File: src/rtl/fm_sb_freeze_seq.sv
// Trigger-driven freeze sequencer for the FM spy buffers.
// Latency: freeze is registered from next-state; it asserts N edges after an accepted trigger (N = post_trig_cycles).
// Backpressure: none; pulse/level control inputs only, every input is acted on in the cycle it is sampled.
//
// Ports:
//   axi_clk, axi_reset        sole clock, asynchronous active-high reset
//   arm, release_frz          single-cycle software pulses (arm from IDLE, release back to IDLE)
//   sw_freeze                 software freeze level, honoured in every state
//   trig_in, trig_en          trigger sources and their per-source qualifiers
//   post_trig_cycles          capture cycles after the trigger, sampled at trigger acceptance
//   freeze_mask               1 = spy buffer exempt from freeze
//   freeze                    registered per-buffer freeze
//   seq_state                 0 IDLE, 1 ARMED, 2 POST, 3 FROZEN
//   trig_src                  qualified trigger sources latched at the accepted trigger
//   missed_trig_cnt           saturating count of triggers seen in POST/FROZEN
//
// Optional feature: define FM_SB_FREEZE_SEQ_MISSED_CNT_EN to build the missed-trigger
// counter; otherwise missed_trig_cnt is tied to 0.

module fm_sb_freeze_seq #(
    parameter int SB_N   = 128,
    parameter int TRIG_N = 8,
    parameter int CNT_W  = 16
) (
    input  logic              axi_clk,
    input  logic              axi_reset,
    input  logic              arm,
    input  logic              release_frz,
    input  logic              sw_freeze,
    input  logic [TRIG_N-1:0] trig_in,
    input  logic [TRIG_N-1:0] trig_en,
    input  logic [CNT_W-1:0]  post_trig_cycles,
    input  logic [SB_N-1:0]   freeze_mask,
    output logic [SB_N-1:0]   freeze,
    output logic [1:0]        seq_state,
    output logic [TRIG_N-1:0] trig_src,
    output logic [7:0]        missed_trig_cnt
);

    typedef enum logic [1:0] {
        S_IDLE   = 2'd0,
        S_ARMED  = 2'd1,
        S_POST   = 2'd2,
        S_FROZEN = 2'd3
    } state_t;

    state_t            state;
    state_t            next_state;
    logic [CNT_W-1:0]  cnt;
    logic [TRIG_N-1:0] qual_trig;
    logic              qt;

    assign qual_trig = trig_in & trig_en;
    assign qt        = |qual_trig;
    assign seq_state = state;

    // Release has priority over everything outside IDLE; arm only acts in IDLE.
    always_comb begin
        next_state = state;
        case (state)
            S_IDLE: begin
                if (arm) next_state = S_ARMED;
            end
            S_ARMED: begin
                if (release_frz)                   next_state = S_IDLE;
                else if (qt && post_trig_cycles == '0) next_state = S_FROZEN;
                else if (qt)                       next_state = S_POST;
            end
            S_POST: begin
                if (release_frz)                   next_state = S_IDLE;
                else if (cnt == CNT_W'(1))         next_state = S_FROZEN;
            end
            S_FROZEN: begin
                if (release_frz) next_state = S_IDLE;
            end
            default: next_state = S_IDLE;
        endcase
    end

    always_ff @(posedge axi_clk or posedge axi_reset) begin
        if (axi_reset) begin
            state    <= S_IDLE;
            cnt      <= '0;
            trig_src <= '0;
            freeze   <= '0;
        end else begin
            state  <= next_state;
            // Driven from next_state so the buffers stop writing on the same edge
            // the sequencer enters FROZEN.
            freeze <= ~freeze_mask & {SB_N{sw_freeze | (next_state == S_FROZEN)}};

            if (state == S_ARMED && qt && !release_frz) begin
                trig_src <= qual_trig;
                cnt      <= post_trig_cycles;
            end else if (state == S_POST && cnt != '0) begin
                // Guarded so a zero count can never wrap to all-ones.
                cnt <= cnt - CNT_W'(1);
            end
        end
    end

`ifdef FM_SB_FREEZE_SEQ_MISSED_CNT_EN
    logic [7:0] missed_q;

    always_ff @(posedge axi_clk or posedge axi_reset) begin
        if (axi_reset) begin
            missed_q <= '0;
        end else if (state == S_IDLE && arm) begin
            missed_q <= '0;
        end else if ((state == S_POST || state == S_FROZEN) && qt && missed_q != 8'hFF) begin
            missed_q <= missed_q + 8'd1;
        end
    end

    assign missed_trig_cnt = missed_q;
`else
    assign missed_trig_cnt = '0;
`endif

endmodule

File: config.mk
export PLATFORM = asap7
export DESIGN_NAME = fm_sb_freeze_seq
export DESIGN_NICKNAME = d
export VERILOG_FILES = /design/src/rtl/fm_sb_freeze_seq.sv
export SDC_FILE = /design/constraint.sdc
export NUM_CORES = 1
export LEC_CHECK = 0
export ABC_AREA = 1
export BUFFER_PORTS_ARGS = -buffer_cell BUFx4_ASAP7_75t_R
export CAP_MARGIN = 20
export CORE_ASPECT_RATIO = 1.1
export CORE_MARGIN = 1
export CORE_UTILIZATION = 35
export CORNER = TC
export CTS_CLUSTER_DIAMETER = 10
export DETAILED_ROUTE_END_ITERATION = 10
export SLEW_MARGIN = 30
export SYNTH_ARGS = -nofsm -noshare
export SYNTH_HDL_FRONTEND = slang
export SYNTH_SLANG_ARGS = --single-unit
export TNS_END_PERCENT = 30
File: constraint.sdc
# times in ps, capacitances in fF
create_clock -name axi_clk -period 715 [get_ports axi_clk]
set_clock_uncertainty 20 [all_clocks]
set_input_delay 143 -clock axi_clk [delete_from_list [all_inputs] [get_ports axi_clk]]
set_output_delay 143 -clock axi_clk [all_outputs]
set_load 10 [all_outputs]
==> results of run 1 <==
## sequential cells by signal (all words and copies together) (netlist names)
name,cells
freeze,128
cnt,16
trig_src,8
seq_state,2
## worst max path at each step
stage | slack [ps] | startpoint | depth (start not counted) | end
after detailed placement | 204 | trig_in[7] | 11 | freeze[119]
final | 283 | trig_in[7] | 11 | freeze[36]
after floorplan | 134 | axi_reset | 1 | cnt[0]
after CTS | 289 | trig_in[7] | 11 | freeze[119]
after global routing | 272 | trig_in[7] | 11 | freeze[13]
after global placement | 210 | trig_in[7] | 11 | freeze[119]
## cells by family after synthesis
group	Yosys count	synth area share (%)
buffers and inverters	201	12.1
AOI/OAI and AO/OA	175	20.0
DFF	154	57.2
and+or+nand+nor	110	10.1
xor gates and xnor gates	3	0.472
other	2	0.0858
## power by group through the flow
stage | clock (W) | combinational [W] | sequential (W)
finish | 0.000243 | 0.000323 | 0.000269
global placement | 0 | 0.000324 | 0.000273
floorplan | 0 | 0.000249 | 0.000271
global route | 0.000254 | 0.000337 | 0.000271
detailed placement | 0 | 0.000325 | 0.000273
CTS | 0.000247 | 0.000325 | 0.000269
## through the flow
stage | area [um^2] | util [%] | worst slack [ps] | power [W] | hold slack (ps)
floorplan | 109 | - | 134 | 0.000520 | 35.5
global placement | 140 | 48.3 | 210 | 0.000597 | 37.6
detailed placement | 140 | 48.3 | 204 | 0.000598 | 38.4
CTS | 145 | 50.2 | 289 | 0.000841 | 38.0
global route | 146 | 50.4 | 272 | 0.000862 | 39.1
finish | 146 | 50.4 | 283 | 0.000835 | 37.5
## cell usage in the layout (no fill, tap or decap), drive strengths merged
cell	count
TIELO	8
BUF	337
INV	167
OR3	8
AND3	6
AOI22	6
DFFASRHQN	154
TIEHI	154
NAND2	31
NOR2	44
XOR2	3
OAI21	18
AO21	12
AND4	3
AOI21	135
NAND3	6
OAI22	4
AND2	12
## critical path, stage by stage
cell                 delay, ps
BUFx4_ASAP7_75t_R           22
NAND2x1_ASAP7_75t_R         16
AND2x2_ASAP7_75t_R          22
NAND2x1_ASAP7_75t_R          9
OAI21x1_ASAP7_75t_R         37
NOR2x2_ASAP7_75t_R          27
INVx5_ASAP7_75t_R           29
NAND2x2_ASAP7_75t_R         17
NAND2x2_ASAP7_75t_R         61
BUFx6f_ASAP7_75t_R          52
AOI21x1_ASAP7_75t_R         18
## cell type report
cell class	instances	area [um^2]	share of cell area, %
Tap cell	132	3.85	2.64
Timing Repair Buffer	312	32.5	22.3
Sequential cell	154	58.4	40.1
Inverter	160	7.14	4.91
Clock inverter	7	0.583	0.401
Clock buffer	25	4.84	3.33
Multi-Input combinational cell	288	31.2	21.4
Tie cell	162	7.09	4.87
## metal layers
| metal | vias to the layer above | GRT usage, % | wire [um] |
|---|---|---|---|
| M1 | 2692 | - | - |
| M2 | 3833 | 18.6 | 911 |
| M3 | 491 | 14.5 | 1060 |
| M4 | 180 | 3.81 | 276 |
| M5 | 2 | 4.08 | 206 |
| M6 | 0 | 0 | 0 |
| M7 | - | 0 | 0 |
==> metrics, run 1 <==
ys flop type DFFASRHQNx1_ASAP7_75t_R; register share of total power approximately a third; MaxCap Viol Count 0; HP Class flop to flop; sequential-to-total area share from yosys stat 57.2%; Final setup violation count 0; launching point of the worst reg2reg path cnt[0]; Gate power share about two fifths; number of pins exceeding their max-slew limit in the final report 0; per-cell via count in the routed design 5.80; internal cell power 0.000499 W; critical path endpoint category flop; number of filler instances in the final layout 1547; number of nets at the end of the flow 1260; Initial Util 35.3%; number of buffers inserted by hold repair at cts 0; data arrival time of the worst path 481 ps; area of the mapped netlist 102 um^2; post-DR wirelength/cell a little under 2 um; CTS Sinks 154; count of buffers inserted at the top-level ports 302; std cell rows 66; maximum buffer depth of the clock tree 2; synthesized area per cell 0.158 um^2; maximum number of pins on one net before global-route repair 96; CTS tree built; async set-reset flop share out of synthesis 100%; worst hold path endpoint cnt[3]; kind of start point of the critical path input pin; Clock Root Buffer BUFx4_ASAP7_75t_R; routed via count ~7200; clock insertion delay at the later pin of the skew report 85 ps; Post-synth top cells INVx1_ASAP7_75t_R, DFFASRHQNx1_ASAP7_75t_R, AOI21x1_ASAP7_75t_R, NOR2x1_ASAP7_75t_R, NAND2x1_ASAP7_75t_R; DRC violation count after routing 0; Initial DRC Count 120; power per standard cell area 5730 mW/mm^2; number of optimization iterations in the first detailed-route pass 3; overflow left after global routing 0; Vert. Die Dim 19.9 um; headroom to the max-slew limit 41.5%; launch instance of the worst min-delay path cnt[3]; critical path type input pin to flop; top cell type's share of synthesized area 57.2%; detailed-placement wirelength estimate around 1.9 mm; weighted congestion reported at the end of routability-driven placement between 0.5 and 0.6; clock transition at the registers of the reported paths 15 ps; diode insertion count for antenna repair 0; Worst R2R Setup Slack between 200 and 300 ps; maximum fanout count along the critical path 33; Min-Delay Path Depth 1; run status finished clean; number of cells on the worst reg-to-reg path 8; Period Utilization, post-route just over 60%; routed wire length 2.45 mm; die extent in x 18.3 um; area enclosed by the die boundary 364 um^2; core box area 289 um^2; share of layout cells above drive strength 1 33.0%; capture instance of the worst register-to-register path cnt[6]; IR drop worst, VDD 2.16 mV; total track usage around 8.2%; H-tree Lvls 4; Layout area overhead 42.7%; number of instances in the synthesized netlist 645; switching power share of the total 40.2%; reported net switching power 0.000336 W; number of buffers added for setup after CTS 0; CTS buffer count 17; leading area contributor after synthesis DFFASRHQNx1_ASAP7_75t_R; flops & latches, synth 154; static leakage power 103 nW; slew at the pin closest to its max-slew limit 187 ps; Inst Count DP roughly 1200; vias in the first global route 6784; Setup TNS 0 ps; number of warnings printed during yosys synthesis 1; I/O pin count 311; number of cells upsized or downsized after cts 0; most common cell in the netlist INVx1_ASAP7_75t_R; final antenna-violating net count 0; unrepaired setup endpoints after global routing no; time the worst path needs with I/O delays and setup 432 ps; highest clock rate 2320 MHz; worst endpoint required time between 700 and 800 ps; first-pass GRT wire length 3.74 mm; Synth area leaders DFFASRHQNx1_ASAP7_75t_R, AOI21x1_ASAP7_75t_R, INVx1_ASAP7_75t_R, NOR2x1_ASAP7_75t_R, BUFx12f_ASAP7_75t_R; Synth cell types 23; Final Non-Filler Cells 1240; clock network fraction of total power 29.1%; final hold viol count 0
Power figures use the tool's default switching activity.
==> run 2: changes to the inputs <==
--- a/config.mk
+++ b/config.mk
@@ -5,7 +5,7 @@
 export SDC_FILE = /design/constraint.sdc
 export NUM_CORES = 1
 export LEC_CHECK = 0
-export ABC_AREA = 1
+export ABC_AREA = 0
 export BUFFER_PORTS_ARGS = -buffer_cell BUFx4_ASAP7_75t_R
 export CAP_MARGIN = 20
 export CORE_ASPECT_RATIO = 1.1
==> constraint.sdc (replaced) <==
# times in ps, capacitances in fF
create_clock -name axi_clk -period 360 [get_ports axi_clk]
set_clock_uncertainty 20 [all_clocks]
set_input_delay 72 -clock axi_clk [delete_from_list [all_inputs] [get_ports axi_clk]]
set_output_delay 72 -clock axi_clk [all_outputs]
set_load 10 [all_outputs]
==> metrics, run 2 <==
run status finished clean; area of the mapped netlist 101 um^2 (-1.0%); area enclosed by the die boundary 360 um^2 (-0.91%); detailed-placement wirelength estimate 2.00 mm (+4.8%); critical path type flop to flop; most frequent standard cell in the layout excluding fill and tap cells BUFx4_ASAP7_75t_R; placed standard-cell area 141 um^2 (+1.1%); final core occ 55.1% (+4.7 points); std cell rows 65 (-1.5%); highest clock rate 2880 MHz; static leakage power 120 nW (+17%); headroom to the max-slew limit 61.9% (+20 points); Vert. Die Dim 19.8 um (-0.46%); power per standard cell area 10800 mW/mm^2 (+89%); number of cells on the worst reg-to-reg path 6 (-2); worst endpoint required time 417 ps (-348 ps); IR drop worst, VDD 4.41 mV (+100%); maximum fanout count along the critical path 14 (-58%); launching point of the worst reg2reg path cnt[5]; number of buffers added for setup after CTS 0 (unchanged); final cell area excluding filler cells 156 um^2 (+7.3%); Period Utilization, post-route 96.5%; Layout area overhead 54.8%; number of nets at the end of the flow 1496 (+19%); most common cell in the netlist INVx1_ASAP7_75t_R; launching instance or port of the critical path cnt[5]; I/O pin count 311 (unchanged); DRC violation count after routing 0 (unchanged); number of instances in the synthesized netlist 733 (+14%); overflow left after global routing 0 (unchanged); capture instance of the worst register-to-register path cnt[3]; biggest registers after layout freeze x128, cnt x16, trig_src x8; top library cells by usage in the layout, fill and taps aside BUFx4_ASAP7_75t_R, INVx1_ASAP7_75t_R, DFFASRHQNx1_ASAP7_75t_R, TIEHIx1_ASAP7_75t_R, BUFx2_ASAP7_75t_R; count of buffers inserted at the top-level ports 302 (unchanged); core box area 283 um^2 (-1.8%); per-cell via count in the routed design 5.48 (-5.5%); worst slack after detailed placement -24.2 ps (-228 ps); length of routed wiring on M2 886 um (-2.7%); slew at the pin closest to its max-slew limit 122 ps (-65.0 ps); M4 wire len 277 um (+0.36%); critical path endpoint category flop; data arrival time of the worst path 404 ps (-77 ps); MaxCap Viol Count 0 (unchanged); CTS buffer count 17 (unchanged); flip-flop count of the largest register, all copies and words added 128 (unchanged); Clock Root Buffer BUFx4_ASAP7_75t_R; leading area contributor after synthesis DFFASRHQNx1_ASAP7_75t_R; number of optimization iterations in the first detailed-route pass 4 (+1); Initial DRC Count 171 (+43%); termination of the worst setup path cnt[3]; kind of start point of the critical path flop; number of filler instances in the final layout 1539 (-0.52%); routed wl M3 1.27 mm (+20%); weighted congestion reported at the end of routability-driven placement 0.548 (+1.5%); maximum buffer depth of the clock tree 2 (unchanged); top cell type's share of synthesized area 57.8% (+0.59 points); clock transition at the registers of the reported paths 16 ps (about the same); CTS tree built; share of layout cells above drive strength 1 49.0% (+16 points); Initial Util 35.6% (+0.30 points); clock insertion delay at the later pin of the skew report 86 ps (about the same); final hold viol count 0 (unchanged); Post-synth top cells INVx1_ASAP7_75t_R, DFFASRHQNx1_ASAP7_75t_R, OA21x2_ASAP7_75t_R, BUFx2_ASAP7_75t_R, BUFx6f_ASAP7_75t_R; routed wire length 2.61 mm (+6.3%); maximum number of pins on one net before global-route repair 46 (-52%); worst hold slack 5.62 ps (-31.8 ps); Synth cell types 34 (+48%); time the worst path needs with I/O delays and setup around 350 ps; Worst R2R Setup Slack 13 ps (-287 ps); largest register by flop count freeze; uppermost signal routing layer after detailed routing M5; unrepaired setup endpoints after global routing no; first-pass GRT wire length 3.99 mm (+6.9%); synthesized area per cell 0.138 um^2 (-13%); Final setup violation count 0 (unchanged); sequential-to-total area share from yosys stat 57.8% (+0.59 points); ys flop type DFFASRHQNx1_ASAP7_75t_R; async set-reset flop share out of synthesis 100% (unchanged); post-DR wirelength/cell 1.77 um (-11%); Setup TNS 0 ps (unchanged); number of warnings printed during yosys synthesis 1 (unchanged); vias in the first global route 7765 (+14%); diode insertion count for antenna repair 0 (unchanged); CTS Sinks 154 (unchanged); die extent in x 18.2 um (-0.45%); flops & latches, synth 154 (unchanged); Synth area leaders DFFASRHQNx1_ASAP7_75t_R, OA21x2_ASAP7_75t_R, INVx1_ASAP7_75t_R, BUFx2_ASAP7_75t_R, BUFx6f_ASAP7_75t_R; final antenna-violating net count 0 (unchanged); total track usage 8.89% (+0.67 points); routed via count 8084 (+12%); HP Class input pin to flop; post-route worst setup slack 12.5 ps (-271 ps); H-tree Lvls 4 (unchanged); number of pins exceeding their max-slew limit in the final report 0 (unchanged)
==> run 2: critical path, stage by stage, from the launching register on <==
cell	delay, ps
DFFASRHQNx1_ASAP7_75t_R	69
AND4x1_ASAP7_75t_R	41
BUFx3_ASAP7_75t_R	24
AND4x1_ASAP7_75t_R	48
NOR2x1_ASAP7_75t_R	56
AO32x1_ASAP7_75t_R	55
OR2x2_ASAP7_75t_R	24
==> run 2: worst min path at each step <==
stage / start / to / slack, ps / cells past startpoint
final: release_frz / seq_state[1] / 6 / 3
after global routing: freeze_mask[40] / freeze[40] / 0.009 / 4
after CTS: release_frz / seq_state[1] / 2 / 3
after detailed placement: trig_src[7] / trig_src[7] / 38 / 1
after global placement: trig_src[7] / trig_src[7] / 38 / 1
after floorplan: trig_src[4] / trig_src[4] / 36 / 1
==> run 2: final cells by class <==
type | count | area, um^2 | share of cell area (%)
tap | 130 | 3.79 | 2.43
clock buffer | 25 | 4.71 | 3.01
inverter | 284 | 12.5 | 7.98
multi-input combinational | 247 | 25.6 | 16.4
tie | 162 | 7.09 | 4.54
sequential | 154 | 58.4 | 37.4
timing repair buffer | 465 | 43.6 | 27.9
clock inverter | 7 | 0.612 | 0.392
==> run 2: where the power goes <==
group	total [W]	internal, W	switching [W]
Sequential	0.000533	0.000489	0.0000433
Combinational	0.000686	0.000286	0.000399
Clock	0.000473	0.000276	0.000198
==> run 2: cells by family after synthesis <==
kind of cell | after synthesis | share of synthesized area [%]
buf+inv | 330 | 16.7
compound gates | 176 | 18.4
flops | 154 | 57.8
simple gates | 66 | 6.12
xor+xnor | 5 | 0.794
other cells | 2 | 0.0867
==> run 2: through the flow <==
stage / instances / power, W
after floorplan: 893 / 0.00102
after global placement: 1307 / 0.00120
after detailed placement: 1307 / 0.00120
after CTS: 1472 / 0.00170
after global routing: 1474 / 0.00174
final: 1474 / 0.00169
==> run 2: timing repair <==
action / 4_1_cts / 5_1_grt
hold buffers: 133 / 2
setup endpoints to repair: 0 / 0
hold endpoints to repair: 167 / 3
resized for setup: 0 / 0
==> run 2: layer usage <==
metal / up-vias / track usage [%]
M1: 3175 / -
M2: 4206 / 18.8
M3: 526 / 18.1
M4: 177 / 3.04
M5: 0 / 3.80
M6: 0 / 0
M7: - / 0
==> run 3: changes to the inputs <==
--- a/config.mk
+++ b/config.mk
@@ -14,6 +14,7 @@
 export CORNER = TC
 export CTS_CLUSTER_DIAMETER = 10
 export DETAILED_ROUTE_END_ITERATION = 10
+export PLACE_DENSITY = 0.71
 export SLEW_MARGIN = 30
 export SYNTH_ARGS = -nofsm -noshare
 export SYNTH_HDL_FRONTEND = slang
==> metrics, run 3 (same netlist as run 2, synthesis figures left out) <==
IR drop worst, VDD 4.10 mV (-7.0%); top library cells by usage in the layout, fill and taps aside BUFx4_ASAP7_75t_R, INVx1_ASAP7_75t_R, DFFASRHQNx1_ASAP7_75t_R, TIEHIx1_ASAP7_75t_R, BUFx2_ASAP7_75t_R; CTS buffer count 17 (unchanged); critical path endpoint category flop; weighted congestion reported at the end of routability-driven placement 0.562 (+2.7%); maximum number of pins on one net before global-route repair 51 (+11%); most frequent standard cell in the layout excluding fill and tap cells BUFx4_ASAP7_75t_R; number of filler instances in the final layout 1387 (-9.9%); number of cells upsized or downsized after cts 0 (unchanged); overflow left after global routing 0 (unchanged); per-cell via count in the routed design 5.58 (+1.8%); core box area 283 um^2 (unchanged); final cell area excluding filler cells 157 um^2 (+0.34%); number of nets at the end of the flow 1501 (+0.33%); DRC violation count after routing 0 (unchanged); total track usage 8.87% (-0.016 points); Initial Util 35.6% (unchanged); time the worst path needs with I/O delays and setup 354 ps (+6.26 ps); post-DR wirelength/cell 1.77 um (about the same); flip-flop count of the largest register, all copies and words added 128 (unchanged); clock insertion delay at the later pin of the skew report 90 ps (+5 ps); std cell rows 65 (unchanged); count of buffers inserted at the top-level ports 302 (unchanged); Final setup violation count 0 (unchanged); die extent in x 18.2 um (unchanged); number of pins exceeding their max-slew limit in the final report 0 (unchanged); critical path type flop to flop; CTS Sinks 154 (unchanged); vias in the first global route 8282 (+6.7%); data arrival time of the worst path 410 ps (+6 ps); highest clock rate 2830 MHz (-1.8%); placed standard-cell area 141 um^2 (+0.15%); final antenna-violating net count 0 (unchanged); Period Utilization, post-route 98.3% (+1.7 points); maximum fanout count along the critical path 14 (unchanged); CTS tree built; first-pass GRT wire length 4.06 mm (+1.7%); run status finished clean; worst hold slack 4.47 ps (-1.15 ps); HP Class input pin to flop; final hold viol count 0 (unchanged); static leakage power 120 nW (+0.35%); detailed-placement wirelength estimate 1.95 mm (-2.6%); number of optimization iterations in the first detailed-route pass 4 (unchanged); number of buffers added for setup after CTS 0 (unchanged); slew at the pin closest to its max-slew limit 126 ps (+3.87 ps); power per standard cell area 10700 mW/mm^2 (-0.90%); clock transition at the registers of the reported paths 18 ps (+2 ps); routed wire length 2.61 mm (+0.19%); largest register by flop count freeze; biggest registers after layout freeze x128, cnt x16, trig_src x8; area enclosed by the die boundary 360 um^2 (unchanged); routed via count 8248 (+2.0%); number of buffers inserted by hold repair at cts 132 (-0.75%); diode insertion count for antenna repair 0 (unchanged); worst endpoint required time 417 ps (about the same); kind of start point of the critical path flop; Layout area overhead 55.3%; MaxCap Viol Count 0 (unchanged); Vert. Die Dim 19.8 um (unchanged); unrepaired setup endpoints after global routing no; maximum buffer depth of the clock tree 2 (unchanged); H-tree Lvls 4 (unchanged); share of layout cells above drive strength 1 49.1% (+0.15 points); headroom to the max-slew limit 60.6% (-1.2 points); Initial DRC Count 152 (-11%); I/O pin count 311 (unchanged); Clock Root Buffer BUFx4_ASAP7_75t_R
run 3: routing by layer:
layer	track usage [%]	wire, um
M3	18.5	1300
M7	0	0
M6	0	0
M5	3.70	176
M4	3.42	299
M2	17.9	839
run 3: final cells by class:
cell class	instances	area (um^2)	area share, %
Sequential cell	154	58.4	37.2
Timing Repair Buffer	470	44.1	28.1
Multi-Input combinational cell	247	25.6	16.3
Inverter	284	12.5	7.95
Tie cell	162	7.09	4.52
Clock buffer	24	4.51	2.87
Tap cell	130	3.79	2.42
Clock inverter	7	0.846	0.539
run 3: worst max-delay path, cell delays in order, from the launching register on:
cell	delay (ps)
DFFASRHQNx1_ASAP7_75t_R	69
AND4x1_ASAP7_75t_R	42
BUFx3_ASAP7_75t_R	24
AND4x1_ASAP7_75t_R	48
NOR2x1_ASAP7_75t_R	55
AO32x1_ASAP7_75t_R	54
OR2x2_ASAP7_75t_R	24
run 3: path summary, 6_finish.rpt:
check / from / to / slack, ps / cells past startpoint
min: freeze_mask[5] / freeze[5] / 4 / 4
min reg2reg: trig_src[4] / trig_src[4] / 39 / 1
min in group asynchronous: axi_reset / freeze[106] / 6 / 3
max: cnt[5] / cnt[3] / 6 / 6
max reg2reg: cnt[5] / cnt[3] / 6 / 6
max in group asynchronous: axi_reset / freeze[45] / 207 / 4
run 3: stage by stage:
| stage | utilization [%] | setup TNS [ps] | total power, W | worst slack, ps | std cells |
|---|---|---|---|---|---|
| finish | 55.3 | 0 | 0.00168 | 6.28 | 1478 |
| global route | 55.3 | 0 | 0.00173 | 3.38 | 1478 |
| CTS | 55.1 | 0 | 0.00169 | 14.6 | 1471 |
| detailed placement | 49.9 | -2539 | 0.00120 | -26.3 | 1308 |
| global placement | 49.9 | -2400 | 0.00120 | -24.6 | 1308 |
| floorplan | - | 0 | 0.00102 | 23.7 | 893 |
run 3: report_power, final:
part	switching, W	total, W	leakage, nW	internal (W)
registers	0.0000434	0.000532	25.3	0.000489
clock network	0.000197	0.000462	7.39	0.000265
logic	0.000399	0.000687	87.5	0.000288
total	0.000640	0.00168	120	0.00104
